This run uses the IHP SG13G2 PDK with a modified .lib file. The gates' delay, capacitance and power values were changed, so the results differ from those of the original IHP SG13G2. The other PDK files (.lef, .gds, wire RC) are unchanged.

[config.mk]
export PLATFORM = ihp-sg13g2
export DESIGN_NAME = cache_arbiter
export DESIGN_NICKNAME = d
export VERILOG_FILES = /design/src/rtl/cache_arbiter.sv
export SDC_FILE = /design/constraint.sdc
export NUM_CORES = 1
export LEC_CHECK = 0
export ABC_AREA = 1
export BUFFER_PORTS_ARGS = -buffer_cell sg13g2_buf_2
export CORE_UTILIZATION = 35
export DETAILED_ROUTE_END_ITERATION = 7
export GPL_TIMING_DRIVEN = 0
export HOLD_SLACK_MARGIN = 0.06
export LIB_FILES = /design/modified/sg13g2_stdcell_typ_1p20V_25C.lib
export PLACE_DENSITY_LB_ADDON = 0.25
export SYNTH_ARGS = -nofsm -noshare
export SYNTH_HDL_FRONTEND = slang
export SYNTH_SLANG_ARGS = --single-unit
[constraint.sdc]
create_clock -name clk -period 4.9 [get_ports clk]
set_input_delay 0.98 -clock clk [delete_from_list [all_inputs] [get_ports clk]]
set_output_delay 0.98 -clock clk [all_outputs]
set_load 0.01 [all_outputs]
[src/rtl/cache_arbiter.sv]
// Two-port arbiter sharing one memory request channel between an I-cache and a D-cache,
// with a bounded-starvation policy that favours D until I has waited STARVE_MAX grants.
module cache_arbiter #(
    parameter int ADDR_W     = 16,
    parameter int LINE_W     = 128,
    parameter int STARVE_MAX = 4,
    localparam int CNT_W     = $clog2(STARVE_MAX + 1)
) (
    input  logic              clk,
    input  logic              rst_n,
    input  logic              i_read,
    input  logic [ADDR_W-1:0] i_addr,
    output logic              i_resp,
    output logic [LINE_W-1:0] i_rdata,
    input  logic              d_read,
    input  logic              d_write,
    input  logic [ADDR_W-1:0] d_addr,
    input  logic [LINE_W-1:0] d_wdata,
    output logic              d_resp,
    output logic [LINE_W-1:0] d_rdata,
    output logic              mem_read,
    output logic              mem_write,
    output logic [ADDR_W-1:0] mem_addr,
    output logic [LINE_W-1:0] mem_wdata,
    input  logic              mem_resp,
    input  logic [LINE_W-1:0] mem_rdata,
    output logic              arb_busy,
    output logic [2:0]        dbg_state,
    output logic [CNT_W-1:0]  dbg_starve_cnt
);

    typedef enum logic [2:0] {
        IDLE   = 3'd0,
        I_BUSY = 3'd1,
        D_BUSY = 3'd2,
        I_DONE = 3'd3,
        D_DONE = 3'd4
    } state_t;

    state_t           state;
    logic [CNT_W-1:0] starve_cnt;
    logic             d_req;
    logic             d_wins;

    // Handshake: requests are level-sensitive and only sampled in IDLE; the memory op is
    // held stable until mem_resp, and completion is a single-cycle x_resp pulse in X_DONE.
    assign d_req  = d_read | d_write;
    assign d_wins = d_req && (!i_read || (starve_cnt < CNT_W'(STARVE_MAX)));

    assign dbg_state      = state;
    assign dbg_starve_cnt = starve_cnt;

    always_ff @(posedge clk or negedge rst_n) begin
        if (!rst_n) begin
            state      <= IDLE;
            starve_cnt <= '0;
            i_resp     <= 1'b0;
            i_rdata    <= '0;
            d_resp     <= 1'b0;
            d_rdata    <= '0;
            mem_read   <= 1'b0;
            mem_write  <= 1'b0;
            mem_addr   <= '0;
            mem_wdata  <= '0;
            arb_busy   <= 1'b0;
        end else begin
            case (state)
                IDLE: begin
                    if (d_wins) begin
                        state    <= D_BUSY;
                        arb_busy <= 1'b1;
                        mem_addr <= d_addr;
                        // A simultaneous read+write request is treated as a writeback.
                        if (d_write) begin
                            mem_write <= 1'b1;
                            mem_wdata <= d_wdata;
                        end else begin
                            mem_read <= 1'b1;
                        end
                        if (!i_read) begin
                            starve_cnt <= '0;
                        end else if (starve_cnt < CNT_W'(STARVE_MAX)) begin
                            starve_cnt <= starve_cnt + 1'b1;
                        end
                    end else if (i_read) begin
                        state      <= I_BUSY;
                        arb_busy   <= 1'b1;
                        mem_addr   <= i_addr;
                        mem_read   <= 1'b1;
                        starve_cnt <= '0;
                    end
                end
                I_BUSY: begin
                    if (mem_resp) begin
                        state    <= I_DONE;
                        i_rdata  <= mem_rdata;
                        i_resp   <= 1'b1;
                        mem_read <= 1'b0;
                    end
                end
                D_BUSY: begin
                    if (mem_resp) begin
                        state <= D_DONE;
                        if (mem_read) begin
                            d_rdata <= mem_rdata;
                        end
                        d_resp    <= 1'b1;
                        mem_read  <= 1'b0;
                        mem_write <= 1'b0;
                    end
                end
                I_DONE: begin
                    state    <= IDLE;
                    i_resp   <= 1'b0;
                    arb_busy <= 1'b0;
                end
                D_DONE: begin
                    state    <= IDLE;
                    d_resp   <= 1'b0;
                    arb_busy <= 1'b0;
                end
                default: begin
                    state    <= IDLE;
                    arb_busy <= 1'b0;
                end
            endcase
        end
    end

endmodule

[ihp-sg13g2_excerpts/config.mk]
# Excerpt of ihp-sg13g2/config.mk
# The design's config.mk overrides what is set with ?=.
export DONT_USE_CELLS += \
sg13g2_lgcp_1 \
sg13g2_sighold \
sg13g2_slgcp_1 \
sg13g2_dfrbp_2
export MIN_ROUTING_LAYER    ?= Metal2
export MAX_ROUTING_LAYER    ?= Metal5
[ihp-sg13g2_excerpts/tech.lef]
# Excerpt of ihp-sg13g2/lef/sg13g2_tech.lef
LAYER Metal2
  TYPE ROUTING ;
  DIRECTION VERTICAL ;
  PITCH 0.48 ;
  WIDTH 0.20 ;
END Metal2
LAYER Metal3
  TYPE ROUTING ;
  DIRECTION HORIZONTAL ;
  PITCH 0.42 ;
  WIDTH 0.20 ;
END Metal3
LAYER Metal4
  TYPE ROUTING ;
  DIRECTION VERTICAL ;
  PITCH 0.48 ;
  WIDTH 0.20 ;
END Metal4
LAYER Metal5
  TYPE ROUTING ;
  DIRECTION HORIZONTAL ;
  PITCH 0.42 ;
  WIDTH 0.20 ;
END Metal5
# Excerpt of ihp-sg13g2/lef/sg13g2_stdcell.lef
SITE CoreSite
  CLASS CORE ;
  SIZE 0.48 BY 3.78 ;
END CoreSite
[ihp-sg13g2_excerpts/setRC.tcl]
# Excerpt of ihp-sg13g2/setRC.tcl
# kohm/um and pF/um, for estimates until the routed wires are extracted.
set_layer_rc -layer Metal2 -resistance 2.53519E-03 -capacitance 1.69121E-04
set_layer_rc -layer Metal3 -resistance 1.54329E-03 -capacitance 1.82832E-04
set_layer_rc -layer Metal4 -resistance 6.31424E-04 -capacitance 1.66454E-04
set_layer_rc -layer Metal5 -resistance 6.84051E-04 -capacitance 8.57431E-05
set_wire_rc -signal -resistance 2.07259E-03 -capacitance 1.73072E-04
set_wire_rc -clock -resistance 2.48603E-03 -capacitance 1.44812E-04
[ihp-sg13g2_excerpts/modified/cells.lib]
/* modified .lib: these are not the original PDK's values */
/* Excerpt of the modified library that the flow read. Cells: for some kinds of gate, the type with
   the most total area after synthesis of run 1. It also covers part of the worst setup path after
   layout of run 1. Some of that path's arcs have their delay table, with only the index points near
   the path's slews and loads. Where several tables fit an arc's edges, the slowest sets its delay;
   tables that set no delay on this path are left out. Further tables are examples, with their first
   few index points only. Everything else is left out. */
/* /design/modified/sg13g2_stdcell_typ_1p20V_25C.lib (modified) */
library (sg13g2_stdcell_typ_1p20V_25C) {
  delay_model : table_lookup;
  capacitive_load_unit (1,pf);
  leakage_power_unit : "1pW";
  time_unit : "1ns";
  voltage_unit : "1V";
  nom_voltage : 1.2;
  power_lut_template (POWER_7x7ds1) {
    variable_1 : input_transition_time;
    variable_2 : total_output_net_capacitance;
  }
  lu_table_template (TIMING_DELAY_7x7ds1) {
    variable_1 : input_net_transition;
    variable_2 : total_output_net_capacitance;
  }
  power_lut_template (passive_POWER_7x1ds1) {
    variable_1 : input_transition_time;
  }
  cell (sg13g2_a21oi_1) {
    area : 9.072;
    cell_leakage_power : 67.5414;
    pin (Y) {
      direction : "output";
      function : "!((A1*A2)+B1)";
      timing () {
        related_pin : "A1";
        timing_sense : negative_unate;
        timing_type : combinational;
        cell_rise (TIMING_DELAY_7x7ds1) {
          index_1 ("0.0186, 0.0966, 0.174");
          index_2 ("0.001, 0.0234");
          values ( \
            "0.0576995, 0.219805", \
            "0.0893568, 0.259729", \
            "0.106686, 0.293296" \
          );
        }
      }
    }
    pin (A1) {
      direction : "input";
      capacitance : 0.00256183;
      rise_capacitance : 0.00253803;
      fall_capacitance : 0.00258563;
    }
    pin (A2) {
      direction : "input";
      capacitance : 0.00259207;
      rise_capacitance : 0.00263145;
      fall_capacitance : 0.00255269;
    }
    pin (B1) {
      direction : "input";
      capacitance : 0.00244655;
      rise_capacitance : 0.00250648;
      fall_capacitance : 0.00238662;
    }
  }
  cell (sg13g2_buf_4) {
    area : 14.5152;
    cell_leakage_power : 199.039;
    pin (X) {
      direction : "output";
      function : "A";
    }
    pin (A) {
      direction : "input";
      capacitance : 0.00370215;
      rise_capacitance : 0.0038592;
      fall_capacitance : 0.00354511;
    }
  }
  cell (sg13g2_buf_8) {
    area : 23.5872;
    pin (X) {
      direction : "output";
      function : "A";
      timing () {
        related_pin : "A";
        timing_sense : positive_unate;
        timing_type : combinational;
        cell_fall (TIMING_DELAY_7x7ds1) {
          index_1 ("0.0186, 0.0966");
          index_2 ("0.001, 0.1872");
          values ( \
            "0.109061, 0.22245", \
            "0.173343, 0.288825" \
          );
        }
      }
    }
    pin (A) {
      direction : "input";
      capacitance : 0.00856578;
      rise_capacitance : 0.00870885;
      fall_capacitance : 0.00842272;
    }
  }
  cell (sg13g2_dfrbpq_1) {
    area : 48.9888;
    cell_leakage_power : 209.312;
    pin (Q) {
      direction : "output";
      function : "IQ";
      timing () {
        related_pin : "CLK";
        timing_sense : non_unate;
        timing_type : rising_edge;
        cell_rise (TIMING_DELAY_7x7ds1) {
          index_1 ("0.0186, 0.0966");
          index_2 ("0.001, 0.0234");
          values ( \
            "0.165691, 0.234849", \
            "0.205516, 0.275284" \
          );
        }
      }
    }
    pin (CLK) {
      direction : "input";
      capacitance : 0.00246502;
      rise_capacitance : 0.00264272;
      fall_capacitance : 0.00225769;
      internal_power () {
        rise_power (passive_POWER_7x1ds1) {
          index_1 ("0.0186, 0.0966, 0.174");
          values ( \
            "0.00872697, 0.0084218, 0.00844265" \
          );
        }
      }
    }
    pin (D) {
      direction : "input";
      capacitance : 0.00126346;
      rise_capacitance : 0.00125448;
      fall_capacitance : 0.00127245;
    }
    pin (RESET_B) {
      direction : "input";
      capacitance : 0.00452713;
      rise_capacitance : 0.00453597;
      fall_capacitance : 0.00451976;
    }
    ff (IQ,IQN) {
      clear : "RESET_B'";
      clocked_on : "CLK";
      next_state : "D";
    }
  }
  cell (sg13g2_inv_1) {
    area : 5.4432;
    cell_leakage_power : 29.6115;
    pin (Y) {
      direction : "output";
      function : "!(A)";
    }
    pin (A) {
      direction : "input";
      capacitance : 0.00217926;
      rise_capacitance : 0.00221859;
      fall_capacitance : 0.00213994;
    }
  }
  cell (sg13g2_inv_2) {
    area : 7.2576;
    pin (Y) {
      direction : "output";
      function : "!(A)";
      timing () {
        related_pin : "A";
        timing_sense : negative_unate;
        timing_type : combinational;
        cell_rise (TIMING_DELAY_7x7ds1) {
          index_1 ("0.0186, 0.0966, 0.174");
          index_2 ("0.001, 0.0468");
          values ( \
            "0.0329025, 0.155116", \
            "0.0619408, 0.233157", \
            "0.0760408, 0.294593" \
          );
        }
      }
    }
    pin (A) {
      direction : "input";
      capacitance : 0.00431291;
      rise_capacitance : 0.00439006;
      fall_capacitance : 0.00423575;
    }
  }
  cell (sg13g2_mux2_1) {
    area : 18.144;
    cell_leakage_power : 192.144;
    pin (X) {
      direction : "output";
      function : "(!S*A0)+(S*A1)";
      timing () {
        related_pin : "S";
        timing_sense : negative_unate;
        timing_type : combinational;
        when : "(A0 * !A1)";
        cell_fall (TIMING_DELAY_7x7ds1) {
          index_1 ("0.174, 0.3294, 0.6408");
          index_2 ("0.001, 0.0234");
          values ( \
            "0.193266, 0.259153", \
            "0.223782, 0.289763", \
            "0.268417, 0.334422" \
          );
        }
      }
      internal_power () {
        related_pin : "S";
        rise_power (POWER_7x7ds1) {
          index_1 ("0.0186, 0.0966, 0.174");
          index_2 ("0.001, 0.0234");
          values ( \
            "0.00680758, 0.00709303", \
            "0.00673907, 0.00701005", \
            "0.00671567, 0.00693355" \
          );
        }
      }
    }
    pin (A0) {
      direction : "input";
      capacitance : 0.00286397;
      rise_capacitance : 0.0029077;
      fall_capacitance : 0.00282022;
    }
    pin (A1) {
      direction : "input";
      capacitance : 0.00297115;
      rise_capacitance : 0.00301471;
      fall_capacitance : 0.00292759;
    }
    pin (S) {
      direction : "input";
      capacitance : 0.00520182;
      rise_capacitance : 0.00524949;
      fall_capacitance : 0.00515415;
    }
  }
  cell (sg13g2_nand2_1) {
    area : 7.2576;
    cell_leakage_power : 63.3716;
    pin (Y) {
      direction : "output";
      function : "!(A*B)";
    }
    pin (A) {
      direction : "input";
      capacitance : 0.00328996;
      rise_capacitance : 0.00333751;
      fall_capacitance : 0.00324241;
    }
    pin (B) {
      direction : "input";
      capacitance : 0.00339506;
      rise_capacitance : 0.00352947;
      fall_capacitance : 0.00326063;
    }
  }
  cell (sg13g2_nand2_2) {
    area : 10.8864;
    pin (Y) {
      direction : "output";
      function : "!(A*B)";
      timing () {
        related_pin : "A";
        timing_sense : negative_unate;
        timing_type : combinational;
        cell_rise (TIMING_DELAY_7x7ds1) {
          index_1 ("0.0186, 0.0966, 0.174");
          index_2 ("0.001, 0.0468");
          values ( \
            "0.0210581, 0.0892939", \
            "0.0401411, 0.133233", \
            "0.0493615, 0.167852" \
          );
        }
      }
    }
    pin (A) {
      direction : "input";
      capacitance : 0.00637445;
      rise_capacitance : 0.00648001;
      fall_capacitance : 0.00626889;
    }
    pin (B) {
      direction : "input";
      capacitance : 0.00651297;
      rise_capacitance : 0.00678563;
      fall_capacitance : 0.0062403;
    }
  }
  cell (sg13g2_nand2b_2) {
    area : 14.5152;
    pin (Y) {
      direction : "output";
      function : "!(!A_N*B)";
      timing () {
        related_pin : "B";
        timing_sense : negative_unate;
        timing_type : combinational;
        cell_fall (TIMING_DELAY_7x7ds1) {
          index_1 ("0.0186, 0.0966");
          index_2 ("0.001, 0.0468");
          values ( \
            "0.0283214, 0.132969", \
            "0.0500049, 0.175487" \
          );
        }
      }
    }
    pin (A_N) {
      direction : "input";
      capacitance : 0.00250764;
      rise_capacitance : 0.00254458;
      fall_capacitance : 0.0024707;
    }
    pin (B) {
      direction : "input";
      capacitance : 0.00640185;
      rise_capacitance : 0.00650755;
      fall_capacitance : 0.00629615;
    }
  }
  cell (sg13g2_nor2_2) {
    area : 10.8864;
    cell_leakage_power : 63.0272;
    pin (Y) {
      direction : "output";
      function : "!(A+B)";
      timing () {
        related_pin : "B";
        timing_sense : negative_unate;
        timing_type : combinational;
        cell_fall (TIMING_DELAY_7x7ds1) {
          index_1 ("0.0966, 0.174, 0.3294");
          index_2 ("0.001, 0.0234");
          values ( \
            "0.0583363, 0.131445", \
            "0.0733585, 0.170425", \
            "0.0914728, 0.227035" \
          );
        }
      }
    }
    pin (A) {
      direction : "input";
      capacitance : 0.00528102;
      rise_capacitance : 0.00523942;
      fall_capacitance : 0.00532263;
    }
    pin (B) {
      direction : "input";
      capacitance : 0.00509993;
      rise_capacitance : 0.00523352;
      fall_capacitance : 0.00496633;
    }
  }
  cell (sg13g2_o21ai_1) {
    area : 9.072;
    cell_leakage_power : 94.98;
    pin (Y) {
      direction : "output";
      function : "!((A1+A2)*B1)";
      timing () {
        related_pin : "A1";
        timing_sense : negative_unate;
        timing_type : combinational;
        cell_rise (TIMING_DELAY_7x7ds1) {
          index_1 ("0.0186, 0.0966");
          index_2 ("0.001, 0.0234");
          values ( \
            "0.098257, 0.328732", \
            "0.140162, 0.376367" \
          );
        }
      }
      internal_power () {
        related_pin : "B1";
        rise_power (POWER_7x7ds1) {
          index_1 ("0.0186, 0.0966");
          index_2 ("0.001, 0.0234");
          values ( \
            "0.0009839, 0.00128227", \
            "0.000894797, 0.00114514" \
          );
        }
      }
    }
    pin (A1) {
      direction : "input";
      capacitance : 0.00276467;
      rise_capacitance : 0.00284063;
      fall_capacitance : 0.00268871;
    }
    pin (A2) {
      direction : "input";
      capacitance : 0.00273929;
      rise_capacitance : 0.00289258;
      fall_capacitance : 0.002586;
    }
    pin (B1) {
      direction : "input";
      capacitance : 0.0026319;
      rise_capacitance : 0.00270569;
      fall_capacitance : 0.0025581;
    }
  }
}
(results with the modified .lib)
# After elaboration in Yosys (flattened, before gate mapping)
# Index checks and enable logic that the tools add are counted.
[word_totals]
reg_bits = 411
word_cells = 72
inputBits = 294
[classes]
n_eq_ne = 12
add_sub_neg = 1
bitwise = 2
n_mux = 24
n_lt_le_gt_ge = 1
reduce_logical = 21
[ops]
columns = ["cell", "n"]
rows = [
  ["$mux W16", 2],
  ["$mux W3", 8],
  ["$reduce_and A3 Y1", 4],
  ["$pmux W1 S2", 5],
  ["$reduce_and A2 Y1", 5],
  ["$reduce_bool A2 Y1", 5],
  ["$pmux W3 S3", 1],
  ["$mux W1", 8],
  ["$ne A2 B2 Y1 const B", 4],
  ["$reduce_and A4 Y1", 2],
  ["$eq A3 B2 Y1 const B", 2],
  ["$ne A3 B3 Y1 const B", 2],
  ["$add A3 B1 Y3 const B", 1],
  ["$eq A3 B1 Y1 const B", 1],
  ["$eq A3 B3 Y1 const B", 1],
  ["$logic_not A3 Y1", 1],
  ["$lt A3 B3 Y1 const B", 1],
  ["$ne A3 B2 Y1 const B", 1],
  ["$ne A2 B1 Y1 const B", 1],
  ["$reduce_or A2 Y1", 1],
  ["$logic_and A1 B1 Y1", 1],
  ["$logic_not A1 Y1", 1],
  ["$logic_or A1 B1 Y1", 1],
  ["$not A1 Y1", 1],
  ["$or A1 B1 Y1", 1],
]

# Longest topological paths before layout
# Gate-level depths: netlist of run 1.
[logic_depth]
word_depth = 5
ltp_mapped = 10
mapped_depth_nobuf = 8

# Worst setup path after synthesis of run 1
# No wires, ideal clock.
[synth_path]
kind = "input to register"
from = "in d_write"
to = "reg mem_wdata[100]"
setup_slack_ps = 2635
path_buffers = 4
arrival_ps = 2140
path_stages = 10
setup_time_ps = 125
cell_sequence = "inv_2 nand2b_2 buf_8 nand2_2 nor2_2 nand2_2 buf_8 buf_16 buf_16 mux2_1"
[synth_between]
elab_chain_cells = 3
[synth_rtl]
columns = ["element", "line_no", "source"]
rows = [
  ["start, declared", "16", "input logic d_write,"],
  ["$or A1 B1 Y1", "47", "assign d_req = d_read | d_write;"],
  ["$logic_and A1 B1 Y1", "48", "assign d_wins = d_req && (!i_read || (starve_cnt < CNT_W'(STARVE_MAX)));"],
  ["$reduce_and A3 Y1 (no source line) *", "--", ""],
  ["end signal, assigned", "76", "mem_wdata <= d_wdata;"],
  ["end, declared", "24", "output logic [LINE_W-1:0] mem_wdata,"],
]
# Every way passes the cells marked *; elsewhere a longest branch is shown, timed or not.
# A chain may end at the register's enable or synchronous reset.

# Worst setup path in the final report of run 1
[layout_path]
from = "in d_write"
to = "reg mem_wdata[125]"
# The elaborated chain is that of the path after synthesis.

# The excerpt's cells in the synthesized netlist of run 1
[synth_cell_usage]
columns = ["cell", "n", "total_area_um2"]
rows = [
  ["dfrbpq_1", 411, 20134.4],
  ["o21ai_1", 262, 2376.9],
  ["mux2_1", 128, 2322.4],
  ["nand2_1", 276, 2003.1],
  ["inv_1", 157, 854.6],
  ["buf_4", 49, 711.2],
  ["a21oi_1", 21, 190.5],
  ["buf_8", 4, 94.3],
  ["nor2_2", 3, 32.7],
  ["nand2_2", 2, 21.8],
  ["nand2b_2", 1, 14.5],
  ["inv_2", 1, 7.3],
  ["types not in the excerpt (9)", 73, 1042.6],
  ["all cells", 1388, 29806.3],
]

# Worst setup path after layout of run 1, arc by arc
# Loads are pin plus wire capacitance. Wire resistance can move a delay away from a plain table lookup.
[layout_path_start]
kind = "input to register"
input_arrival_ns = 0.9800
[layout_arcs]
columns = ["cell", "pins", "edge_in_out", "wire_delay_in_ns", "in_slew_ns", "fanout", "output_load_pF", "cell_delay_ns", "out_arrival_ns"]
rows = [
  ["buf_2", "A->X", "fall->fall", 0.0001, 0.0002, 4, 0.0224, 0.1402, 1.1203],
  ["inv_2", "A->Y", "fall->rise", 0.0004, 0.0789, 2, 0.0111, 0.0906, 1.2113],
  ["nand2b_2", "B->Y", "rise->fall", 0.0001, 0.0721, 1, 0.0090, 0.0638, 1.2752],
  ["buf_8", "A->X", "fall->fall", 0.0001, 0.0483, 8, 0.0404, 0.1574, 1.4327],
  ["nand2_2", "A->Y", "fall->rise", 0.0010, 0.0526, 2, 0.0102, 0.0452, 1.4789],
  ["buf_1", "A->X", "rise->rise", 0.0000, 0.0704, 8, 0.0430, 0.3330, 1.8119],
  ["nor2_2", "B->Y", "rise->fall", 0.0005, 0.3115, 3, 0.0161, 0.1778, 1.9902],
  ["nand2_2", "A->Y", "fall->rise", 0.0002, 0.1317, 1, 0.0101, 0.0651, 2.0555],
  ["buf_8", "A->X", "rise->rise", 0.0001, 0.0510, 4, 0.0558, 0.1607, 2.2163],
  ["buf_16", "A->X", "rise->rise", 0.0014, 0.0703, 3, 0.0390, 0.1528, 2.3705],
  ["buf_1", "A->X", "rise->rise", 0.0004, 0.0443, 8, 0.0732, 0.4578, 2.8287],
  ["buf_8", "A->X", "rise->rise", 0.0030, 0.5215, 3, 0.0166, 0.3310, 3.1626],
  ["buf_1", "A->X", "rise->rise", 0.0000, 0.0760, 8, 0.0589, 0.4136, 3.5763],
  ["mux2_1", "S->X", "rise->fall", 0.0005, 0.4218, 1, 0.0077, 0.2567, 3.8335],
]
[layout_capture]
arrival_ns = 3.8336
t_required_ns = 5.3384
setup_slack_ns = 1.5048

(results with the modified .lib)
==> results of run 1 <==
-- cells by family (layout without fill, tap and decap cells) --
group,count (synthesis),after routing,share of synthesized area (%)
simple gates,309,309,7.755
compound gates,301,301,9.275
buf+inv,239,1156,7.627
mux,128,128,7.792
flops,411,411,67.55
-- cells in the mapped netlist --
| cell type | instances |
|---|---|
| dfrbpq_1 | 411 |
| nand2_1 | 276 |
| o21ai_1 | 262 |
| inv_1 | 157 |
| mux2_1 | 128 |
| buf_4 | 49 |
| a21oi_1 | 21 |
| nand3_1 | 21 |
| a22oi_1 | 17 |
| buf_2 | 12 |
| buf_16 | 10 |
| buf_1 | 6 |
| buf_8 | 4 |
| nor2_1 | 3 |
| nor2_2 | 3 |
| nand2_2 | 2 |
| nor3_1 | 2 |
| a21o_1 | 1 |
| inv_2 | 1 |
| nand2b_2 | 1 |
| nor2b_1 | 1 |
-- cells in the final DEF (no fill, tap or decap), drive strengths merged --
master / n
a21oi: 21
nor2: 6
a21o: 1
nand2: 278
nor2b: 1
o21ai: 262
dfrbpq: 411
nand3: 21
inv: 158
a22oi: 17
nor3: 2
buf: 998
mux2: 128
nand2b: 1
-- state kept, by name, indices dropped and copies added, names as in the netlist --
name and cells:
d_rdata 128, i_rdata 128, mem_wdata 128, mem_addr 16
dbg_starve_cnt 3, dbg_state 3, arb_busy 1, d_resp 1
i_resp 1, mem_read 1, mem_write 1
-- worst paths after layout --
path                                          startpoint                          to
min reg2reg                       d_rdata[2]$_DFFE_PN0P_      d_rdata[2]$_DFFE_PN0P_
max                                              d_write  mem_wdata[125]$_DFFE_PN0P_
max reg2reg                dbg_starve_cnt[2]$_DFFE_PN0P_  mem_wdata[125]$_DFFE_PN0P_
max in group asynchronous                          rst_n     d_rdata[97]$_DFFE_PN0P_
min in group asynchronous                          rst_n        mem_read$_DFFE_PN0P_
min                               d_rdata[2]$_DFFE_PN0P_      d_rdata[2]$_DFFE_PN0P_
-- area by class of cell --
type	instances	area [um2]	share of cell area, %
flip-flops and latches	411	20130	50.02
repair buffers	851	7454	18.52
multi-input cells	738	7399	18.38
clock buffers	66	2994	7.437
plain buffers	81	1412	3.507
inverters	158	861.8	2.141
-- per-layer routing --
metal	wire, um	global-route usage, %
Metal3	38480	16.11
Metal4	1622	0.1113
Metal5	0	0
Metal2	46940	25.49
-- power by group --
part / switching [W] / internal [W] / total, W
Combinational: 0.00178 / 0.00101 / 0.00280
Clock: 0.000963 / 0.00107 / 0.00203
Sequential: 0.000535 / 0.00526 / 0.00580
-- worst reg2reg max path: cells and delay by family (launching register included) --
| family | cells | stage delay, ns |
|---|---|---|
| buf+inv | 6 | 1.84 |
| mux | 1 | 0.26 |
| flops | 1 | 0.24 |
| simple gates | 4 | 0.57 |
-- per-stage QoR --
step / area [um2] / TNS [ns]
4_1_cts: 40250 / 0
3_3_place_gp: 36190 / -1681.05
3_5_place_dp: 37260 / 0
5_1_grt: 40250 / 0
2_1_floorplan: 29810 / 0
6_report: 40250 / 0
==> summary.md, run 1 <==
| Metric | Value |
|---|---|
| WS Path Type | `in2reg` |
| Fillers | `4796` |
| Die height | `326.8 um` |
| Pwr Density | `264.0 mW/mm2` |
| Initial antenna violation count | `0` |
| Number of routed nets with antenna violations | `0` |
| First-pass GRT wire length | `120700 um` |
| Area growth syn-to-layout | `35.05%` |
| Starting DRT DRC Count | `646` |
| WP buf/inv | `9` |
| Final setup fails | `0` |
| Tap cells | `0` |
| Sequential area share after synthesis | `67.55%` |
| Clock tree from TritonCTS | `built` |
| Via count | `13360` |
| Fraction of layout cells with a size suffix above 1 | `36.96%` |
| Setup Buffers After CTS | `0` |
| Crit. path cell count | `14` |
| Routed length per instance | `37.76 um` |
| # clock sinks | `411` |
| Hold Path Class | `reg2reg` |
| Status | `completed` |
| Worst vdd ir | `3.485 mV` |
| GR Util All Layers | `10.21%` |
| Hold WS | `0.3270 ns` |
| R2R setup slack | `1.85 ns` |
| Dpl cells | `2239` |
| Largest cells by area after synthesis | `dfrbpq_1, o21ai_1, mux2_1, nand2_1, inv_1` |
| Worst path slowest cell | `buf_1` |
| Detailed Place HPWL | `71840 um` |
| Yosys cell types | `21` |
| Max-fanout violation count | `0` |
| Post-Syn Instances | `1388` |
| Crit path cell chain | `buf_2 > inv_2 > nand2b_2 > buf_8 > nand2_2 > buf_1 > nor2_2 > nand2_2 > buf_8 > buf_16 > buf_1 > buf_8 > buf_1 > mux2_1` |
| Final net count | `2596` |
| Reg clk slew, reported paths | `0.05 ns` |
| Die area | `0.1068 mm2` |
| Skew final | `0.009734 ns` |
| Worst setup EP type | `register` |
| Drt drc | `0` |
| Vias per std cell | `5.797` |
| Vias in the first global route | `14190` |
| Final Hold Fails | `0` |
| Fin crit period | `3.395 ns` |
| Final Total Pwr | `0.01063 W` |
| Final worst slack | `1.505 ns` |
| WL final | `87030 um` |
| Core Util, Final | `48.09%` |
| Ports | `705` |
| Worst path top cell family by delay | `buffers and inverters` |
| Finished Layout Cells | `2305` |
| Max incr delay on CP | `0.46 ns` |
| Post-synthesis net count | `1682` |
| Hold-fix buffers at CTS | `0` |
| Core Region | `0.08370 mm2` |
| CP required | `5.34 ns` |
| Initial Utilization | `35.61%` |
| Total CTS buffers | `61` |
| Max Clk Rate | `0.2945 GHz` |
| Final max-slew violation count | `0` |
| Largest net degree at the start of global routing | `9` |
| Critical-path maximum fanout | `8` |
| Diodes inserted | `0` |
| Pre-CTS setup slack | `0.8645 ns` |
| Post_cts resized | `0` |
| Yosys top cell area share | `67.55%` |
| Slew HR | `72.86%` |
| CP Launch Type | `primary input` |
| RSZ-0062 raised after global routing | `false` |
| Tightest Pin Transition | `0.6805 ns` |
| DIE WIDTH | `326.8 um` |
| #FFs+latches synth | `411` |
| GPL Wtd Cong | `0.5995` |
| Port Buffers | `704` |
| Cells on worst reg2reg path | `11` |
| DRT Pass-1 Iters | `5` |
| CTS H-tree depth | `3` |
| Max cap viols | `0` |
| CTS Buffer Depth | `3` |
| WP data arrival | `3.83 ns` |
| Root Buffer | `buf_16` |
| Most area-hungry cell type in the Yosys netlist | `dfrbpq_1` |
| Mean Syn Cell Area | `21.47 um2` |
| Syn Std Cell Area | `0.02981 mm2` |
| Ys Warns | `1` |
| Insertion delay to the later sink of the worst-skew pair | `0.56 ns` |
| Final worst path period share | `69.29%` |
| Global route total overflow | `0` |
| Std-Cell Rows | `76` |
| Worst Hold Path Cells | `2` |
| Leakage | `1349 nW` |
(Power assumes the default switching activity.)
==> run 2: changes to the inputs <==
Clock period 4.9 ns to 2.9 ns, I/O delays scaled along.
(results with the modified .lib)
==> run 2 against run 1 <==
Cell count is the same. Critical path type is now reg2reg. Core utilization about the same. Hold slack got worse by 0.075 ns. Die area is the same. Largest cell class unchanged. Power rose by 69%. Wire length hardly changed.
==> summary.md, run 2 (synthesis gave the netlist of run 1 again) <==
| Metric | Value |
|---|---|
| Final max-slew violation count | `0 (unchanged)` |
| Tap cells | `0 (unchanged)` |
| Dpl cells | `2239 (unchanged)` |
| Finished Layout Cells | `2305 (unchanged)` |
| CP required | `3.34 ns (was 5.34 ns)` |
| Core Region | `0.08370 mm2 (unchanged)` |
| Number of routed nets with antenna violations | `0 (unchanged)` |
| Worst vdd ir | `5.870 mV (was 3.485 mV)` |
| Biggest regs | `d_rdata (128), i_rdata (128), mem_wdata (128) (unchanged)` |
| First-pass GRT wire length | `120700 um (unchanged)` |
| Global route total overflow | `0 (unchanged)` |
| DRT Pass-1 Iters | `4 (was 5)` |
| Die area | `0.1068 mm2 (unchanged)` |
| Starting DRT DRC Count | `658 (was 646)` |
| Via count | `13390 (was 13360)` |
| GR Util All Layers | `10.21% (unchanged)` |
| Vias in the first global route | `14190 (about the same)` |
| Leakage | `1348 nW (was 1349 nW)` |
| WL final | `87070 um (was 87030 um)` |
| Routed length per instance | `37.78 um (was 37.76 um)` |
| WS Path Type | `reg2reg (was in2reg)` |
| Commonest non-fill, non-tap cells in the layout | `buf_2, dfrbpq_1, nand2_1, o21ai_1, inv_1 (unchanged)` |
| Area growth syn-to-layout | `35.09% (was 35.05%)` |
| Slew HR | `80.88% (was 72.86%)` |
| Status | `completed (unchanged)` |
| FF+latch area | `0.02013 mm2 (unchanged)` |
| Drt drc | `0 (unchanged)` |
| Fraction of layout cells with a size suffix above 1 | `37.27% (was 36.96%)` |
| Hold WS | `0.2516 ns (was 0.3270 ns)` |
| Total CTS buffers | `61 (unchanged)` |
| Final Hold Fails | `0 (unchanged)` |
| Pwr Density | `445.8 mW/mm2 (was 264.0 mW/mm2)` |
| GPL Wtd Cong | `0.5995 (unchanged)` |
| Diodes inserted | `0 (unchanged)` |
| Largest net degree at the start of global routing | `9 (unchanged)` |
| Initial Utilization | `35.61% (unchanged)` |
| Hold Path Class | `in2reg (was reg2reg)` |
| Reg clk slew, reported paths | `0.05 ns (about the same)` |
| Skew final | `0.01032 ns (was 0.009734 ns)` |
| Max Clk Rate | `0.3775 GHz` |
| Worst setup EP type | `register (unchanged)` |
| Fillers | `4797 (was 4796)` |
| Leading cell type in the layout, fill and taps excluded | `buf_2 (unchanged)` |
| Ports | `705 (unchanged)` |
| CP Launch Type | `register (was primary input)` |
| DIE WIDTH | `326.8 um (unchanged)` |
| Max cap viols | `0 (unchanged)` |
| Metal4 WL | `1527 um (was 1622 um)` |
| Final net count | `2596 (unchanged)` |
| Multi-input logic area | `0.007399 mm2 (unchanged)` |
| Std-Cell Rows | `76 (unchanged)` |
| Max-fanout violation count | `0 (unchanged)` |
| Final setup fails | `0 (unchanged)` |
| Wl on Metal2 | `47050 um (was 46940 um)` |
| Final setup TNS | `0 ns (unchanged)` |
| Tightest Pin Transition | `0.4793 ns (was 0.6805 ns)` |
| # clock sinks | `411 (unchanged)` |
| Vias per std cell | `5.809 (was 5.797)` |
| Metal3 wire length | `38500 um (was 38480 um)` |
| Core Util, Final | `48.11% (was 48.09%)` |
| Port Buffers | `704 (unchanged)` |
| CTS H-tree depth | `3 (unchanged)` |
| Setup Buffers After CTS | `0 (unchanged)` |
| Die height | `326.8 um (unchanged)` |
| Detailed Place HPWL | `71840 um (unchanged)` |
| Final worst path period share | `91.35%` |
| RSZ-0062 raised after global routing | `false (unchanged)` |
| Insertion delay to the later sink of the worst-skew pair | `0.56 ns (about the same)` |
| Initial antenna violation count | `0 (unchanged)` |
| WP data arrival | `3.09 ns (was 3.83 ns)` |
| Fin crit period | `2.649 ns` |
| Root Buffer | `buf_16 (unchanged)` |
| Clock tree from TritonCTS | `built (unchanged)` |
| Critical-path maximum fanout | `8 (unchanged)` |
| CTS Buffer Depth | `3 (unchanged)` |
run 2: final cells by class:
class / instances / area share (%)
flip-flops and latches: 411 / 50.00
plain buffers: 81 / 3.506
clock buffers: 66 / 7.435
inverters: 158 / 2.140
repair buffers: 851 / 18.54
multi-input cells: 738 / 18.38
run 2: timing repair:
item                       in CTS  in global routing
pin swaps                       0                  0
hold buffers                    0                  0
gates resized for setup         3                  4
cloned                          0                  0
setup endpoints to repair      84                114
run 2: path summary, 6_finish.rpt:
check | from | to | slack (ns) | cells past startpoint
max | dbg_starve_cnt[2]$_DFFE_PN0P_ | mem_wdata[125]$_DFFE_PN0P_ | 0.25 | 11
min in group asynchronous | rst_n | mem_read$_DFFE_PN0P_ | 0.75 | 2
min | d_wdata[0] | mem_wdata[0]$_DFFE_PN0P_ | 0.25 | 2
min reg2reg | d_rdata[8]$_DFFE_PN0P_ | d_rdata[8]$_DFFE_PN0P_ | 0.33 | 2
max in group asynchronous | rst_n | d_rdata[97]$_DFFE_PN0P_ | 0.35 | 6
max reg2reg | dbg_starve_cnt[2]$_DFFE_PN0P_ | mem_wdata[125]$_DFFE_PN0P_ | 0.25 | 11
run 2: critical path, stage by stage (launching register included):
cell,delay (ns)
dfrbpq_1,0.24
nand2_1,0.23
nand2_2,0.09
buf_1,0.33
nor2_2,0.18
nand2_2,0.07
buf_8,0.16
buf_16,0.15
buf_2,0.30
buf_8,0.25
buf_2,0.28
mux2_1,0.22
run 2: per-stage QoR:
step | area (um2) | total power (W) | setup WS [ns]
after detailed placement | 37260 | 0.01463 | -0.7355
final | 40270 | 0.01795 | 0.2509
after global placement | 36190 | 0.01460 | -5.932
after CTS | 40260 | 0.01807 | 0.02862
after global routing | 40270 | 0.01888 | 0.008290
after floorplan | 29810 | 0.01184 | 1.035
run 2: metal layers:
metal,part of all wire (%),track usage (%),vias to the layer above
Metal4,1.8,0.1113,0
Metal1,-,-,6704
Metal3,44,16.11,196
Metal5,0,0,-
Metal2,54,25.49,6489
run 2: power by group:
part	switching [W]	total [W]	internal [W]
Sequential	0.000901	0.00979	0.00889
Clock	0.00162	0.00343	0.00180
Combinational	0.00302	0.00473	0.00171
==> run 3: changes to the inputs <==
Settings changed: ABC_AREA 1 to 0, CORE_UTILIZATION 35 to 44.
(results with the modified .lib)
==> run 3 against run 2 <==
Power increased by 2.2%. Die area decreased by 20%. Combinational power increased by 8.2%. Clock power fell by 6%. Core utilization up 12 points. Hold slack got worse by 0.078 ns. First-iteration DRC count is 22% lower. Register-to-register slack improved by 0.03 ns. Wire length is 14% lower. Maximum frequency up 1.0%. Critical path type unchanged. Sequential cell count unchanged.
==> summary.md, run 3 <==
| Metric | Value |
|---|---|
| Status | `completed (unchanged)` |
| Finished Layout Cells | `1814 (was 2305)` |
| Sequential area share after synthesis | `69.00% (was 67.55%)` |
| Ports | `705 (unchanged)` |
| Routed length per instance | `41.51 um (was 37.78 um)` |
| Skew final | `0.01685 ns (was 0.01032 ns)` |
| Ys Warns | `1 (unchanged)` |
| Die height | `292.5 um (was 326.8 um)` |
| Vias in the first global route | `12150 (was 14190)` |
| # clock sinks | `411 (unchanged)` |
| Max cap viols | `0 (unchanged)` |
| DRT Pass-1 Iters | `4 (unchanged)` |
| Clock tree from TritonCTS | `built (unchanged)` |
| Hold Path Class | `in2reg (unchanged)` |
| Final worst path period share | `90.44% (was 91.35%)` |
| Insertion delay to the later sink of the worst-skew pair | `0.65 ns (was 0.56 ns)` |
| Setup Buffers After CTS | `0 (unchanged)` |
| Largest cells by area after synthesis | `dfrbpq_1, mux2_1, buf_8, buf_4, o21ai_1 (was dfrbpq_1, o21ai_1, mux2_1, nand2_1, inv_1)` |
| Top-count cell post-synth | `mux2_1 (was dfrbpq_1)` |
| Drt drc | `0 (unchanged)` |
| Global route total overflow | `0 (unchanged)` |
| Worst path slowest cell | `buf_1 (unchanged)` |
| Core Region | `0.06504 mm2 (was 0.08370 mm2)` |
| Core Util, Final | `60.28% (was 48.11%)` |
| Post-Syn Instances | `929 (was 1388)` |
| GR Util All Layers | `10.99% (was 10.21%)` |
| Sw frac | `28.69% (was 30.88%)` |
| Final net count | `2105 (was 2596)` |
| Largest net degree at the start of global routing | `9 (unchanged)` |
| Number of routed nets with antenna violations | `0 (unchanged)` |
| First-pass GRT wire length | `104300 um (was 120700 um)` |
| #FFs+latches synth | `411 (unchanged)` |
| Total CTS buffers | `61 (unchanged)` |
| Yosys cell types | `24 (was 21)` |
| Port Buffers | `704 (unchanged)` |
| Max Clk Rate | `0.3813 GHz (was 0.3775 GHz)` |
| Fin crit period | `2.623 ns (was 2.649 ns)` |
| Tightest Pin Transition | `0.6185 ns (was 0.4793 ns)` |
| Pwr Density | `468.0 mW/mm2 (was 445.8 mW/mm2)` |
| Fraction of layout cells with a size suffix above 1 | `45.81% (was 37.27%)` |
| Placed inst area | `0.03640 mm2 (was 0.03726 mm2)` |
| Final max-slew violation count | `0 (unchanged)` |
| Max-fanout violation count | `0 (unchanged)` |
| Post-synthesis net count | `1223 (was 1682)` |
| DIE WIDTH | `292.5 um (was 326.8 um)` |
| Predominant post-synthesis flop cell | `dfrbpq_1 (unchanged)` |
| Std-Cell Rows | `67 (was 76)` |
| FF+latch area | `0.02013 mm2 (unchanged)` |
| WS Path Type | `reg2reg (unchanged)` |
| Detailed Place HPWL | `62250 um (was 71840 um)` |
| Leakage | `911.8 nW (was 1348 nW)` |
| Diodes inserted | `0 (unchanged)` |
| Die area | `0.08557 mm2 (was 0.1068 mm2)` |
| Via count | `10690 (was 13390)` |
| CTS Buffer Depth | `3 (unchanged)` |
| Leading cell type in the layout, fill and taps excluded | `buf_2 (unchanged)` |
| Pre-CTS setup slack | `-0.3069 ns (was -0.7355 ns)` |
| RSZ-0062 raised after global routing | `false (unchanged)` |
| Final worst slack | `0.2774 ns (was 0.2509 ns)` |
| Power share of the combinational group | `27.9% (was 26.4%)` |
| Tap cells | `0 (unchanged)` |
| Area growth syn-to-layout | `34.36% (was 35.09%)` |
| Root Buffer | `buf_8 (was buf_16)` |
| Most area-hungry cell type in the Yosys netlist | `dfrbpq_1 (unchanged)` |
| WP data arrival | `3.14 ns (was 3.09 ns)` |
| Final Hold Fails | `0 (unchanged)` |
| CP required | `3.42 ns (was 3.34 ns)` |
| Yosys top cell area share | `69.00% (was 67.55%)` |
| Multi-input logic area | `0.007954 mm2 (was 0.007399 mm2)` |
| Worst vdd ir | `5.575 mV (was 5.870 mV)` |
| Crit path cell chain | `buf_8 > buf_1 > nor3_2 > and2_1 > buf_8 > buf_1 > buf_2 > buf_1 > mux2_1 (was nand2_1 > nand2_2 > buf_1 > nor2_2 > nand2_2 > buf_8 > buf_16 > buf_2 > buf_8 > buf_2 > mux2_1)` |
| Hold-fix buffers at CTS | `0 (unchanged)` |
| CTS H-tree depth | `3 (unchanged)` |
| Cell Int Power | `0.01308 W (was 0.01241 W)` |
| Syn Std Cell Area | `0.02918 mm2 (was 0.02981 mm2)` |
| Commonest cells in the netlist | `mux2_1, dfrbpq_1, buf_8 (was dfrbpq_1, nand2_1, o21ai_1)` |
| Fillers | `3060 (was 4797)` |
| Design Area, Final | `0.03921 mm2 (was 0.04027 mm2)` |
| Mean Syn Cell Area | `31.41 um2 (was 21.47 um2)` |
| Final setup fails | `0 (unchanged)` |
| Biggest regs | `d_rdata (128), i_rdata (128), mem_wdata (128) (unchanged)` |
| Most numerous cell on the critical path | `buf_1` |
| Vias per std cell | `5.895 (was 5.809)` |
| Initial antenna violation count | `0 (unchanged)` |
| Dpl cells | `1748 (was 2239)` |
| Clk pwr share | `17.7% (was 19.1%)` |
| Worst setup EP type | `register (unchanged)` |
| Starting DRT DRC Count | `511 (was 658)` |
| Initial Utilization | `44.87% (was 35.61%)` |
| WL final | `75300 um (was 87070 um)` |
| Share of power burned in registers | `54.4% (was 54.6%)` |
| Post_cts resized | `1 (was 3)` |
| Slew HR | `75.33% (was 80.88%)` |
| Commonest non-fill, non-tap cells in the layout | `buf_2, mux2_1, dfrbpq_1, buf_1, buf_16 (was buf_2, dfrbpq_1, nand2_1, o21ai_1, inv_1)` |
| Critical-path maximum fanout | `8 (unchanged)` |
| NetSw | `0.005265 W (was 0.005545 W)` |
| Max incr delay on CP | `0.40 ns (was 0.33 ns)` |
| CP Launch Type | `register (unchanged)` |
| Reg clk slew, reported paths | `0.05 ns (about the same)` |
| GPL Wtd Cong | `0.6549 (was 0.5995)` |
## run 3: cell count changes after synthesis, sizes merged, moves of 19 or more
cell,before,now
mux2,128,416
o21ai,262,10
inv,158,7
nand3,21,2
buf,81,52
nand2,278,6
## run 3: final timing paths
check,from,endpoint,slack (ns),cells after the start
min in group asynchronous,rst_n,i_rdata[88]$_DFFE_PN0P_,0.84,3
setup / recovery,dbg_state[0]$_DFFE_PN0P_,mem_addr[13]$_DFFE_PN0P_,0.28,9
max in group asynchronous,rst_n,mem_wdata[8]$_DFFE_PN0P_,0.41,6
hold reg to reg,i_rdata[23]$_DFFE_PN0P_,i_rdata[23]$_DFFE_PN0P_,0.33,1
setup reg to reg,dbg_state[0]$_DFFE_PN0P_,mem_addr[13]$_DFFE_PN0P_,0.28,9
hold / removal,d_wdata[7],mem_wdata[7]$_DFFE_PN0P_,0.17,2
## run 3: cell type report
class,count,area share [%]
multi-input cells,459,20.29
flip-flops and latches,411,51.36
repair buffers,819,18.44
plain buffers,52,2.684
clock buffers,66,7.136
inverters,7,0.09719
## run 3: worst max-delay path: cells and delay by family (launching register included)
kind	cells	cell delay (ns)
buf+inv	6	1.59
flops	1	0.21
mux	1	0.24
simple gates	2	0.47
## run 3: metal layers
metal   share of wire (%)  wire length [um]  vias to the layer above  global-route usage [%]
Metal3                 52             39000                       83                   20.28
Metal2                 48             35870                     5191                   23.88
Metal5                  0                 0                        -                       0
Metal1                  -                 -                     5419                       -
Metal4               0.58               435                        0                       0
## run 3: per-stage QoR
stage	TNS [ns]	total power (W)	hold slack, ns
floorplan	0	0.01243	0.3385
finish	0	0.01835	0.1732
global route	0	0.01920	0.09055
detailed placement	-10.61	0.01521	0.3212
global placement	-2235.55	0.01520	0.3205
CTS	0	0.01844	0.1153
## run 3: cell families after synthesis
logic type / count (synthesis) / synth area share [%]
mux: 416 / 25.87
buf+inv: 59 / 3.737
compound gates: 16 / 0.5035
simple gates: 26 / 0.8394
xor+xnor: 1 / 0.04975
flops: 411 / 69.00
## run 3: power by group through the flow
stage          clock network [W]  registers, W  logic, W
2_1_floorplan                  0        0.0104   0.00198
6_report                 0.00324       0.00998   0.00512
5_1_grt                  0.00347        0.0102   0.00555
3_5_place_dp                   0        0.0100   0.00518
3_3_place_gp                   0        0.0102   0.00502
4_1_cts                  0.00327       0.00998   0.00519
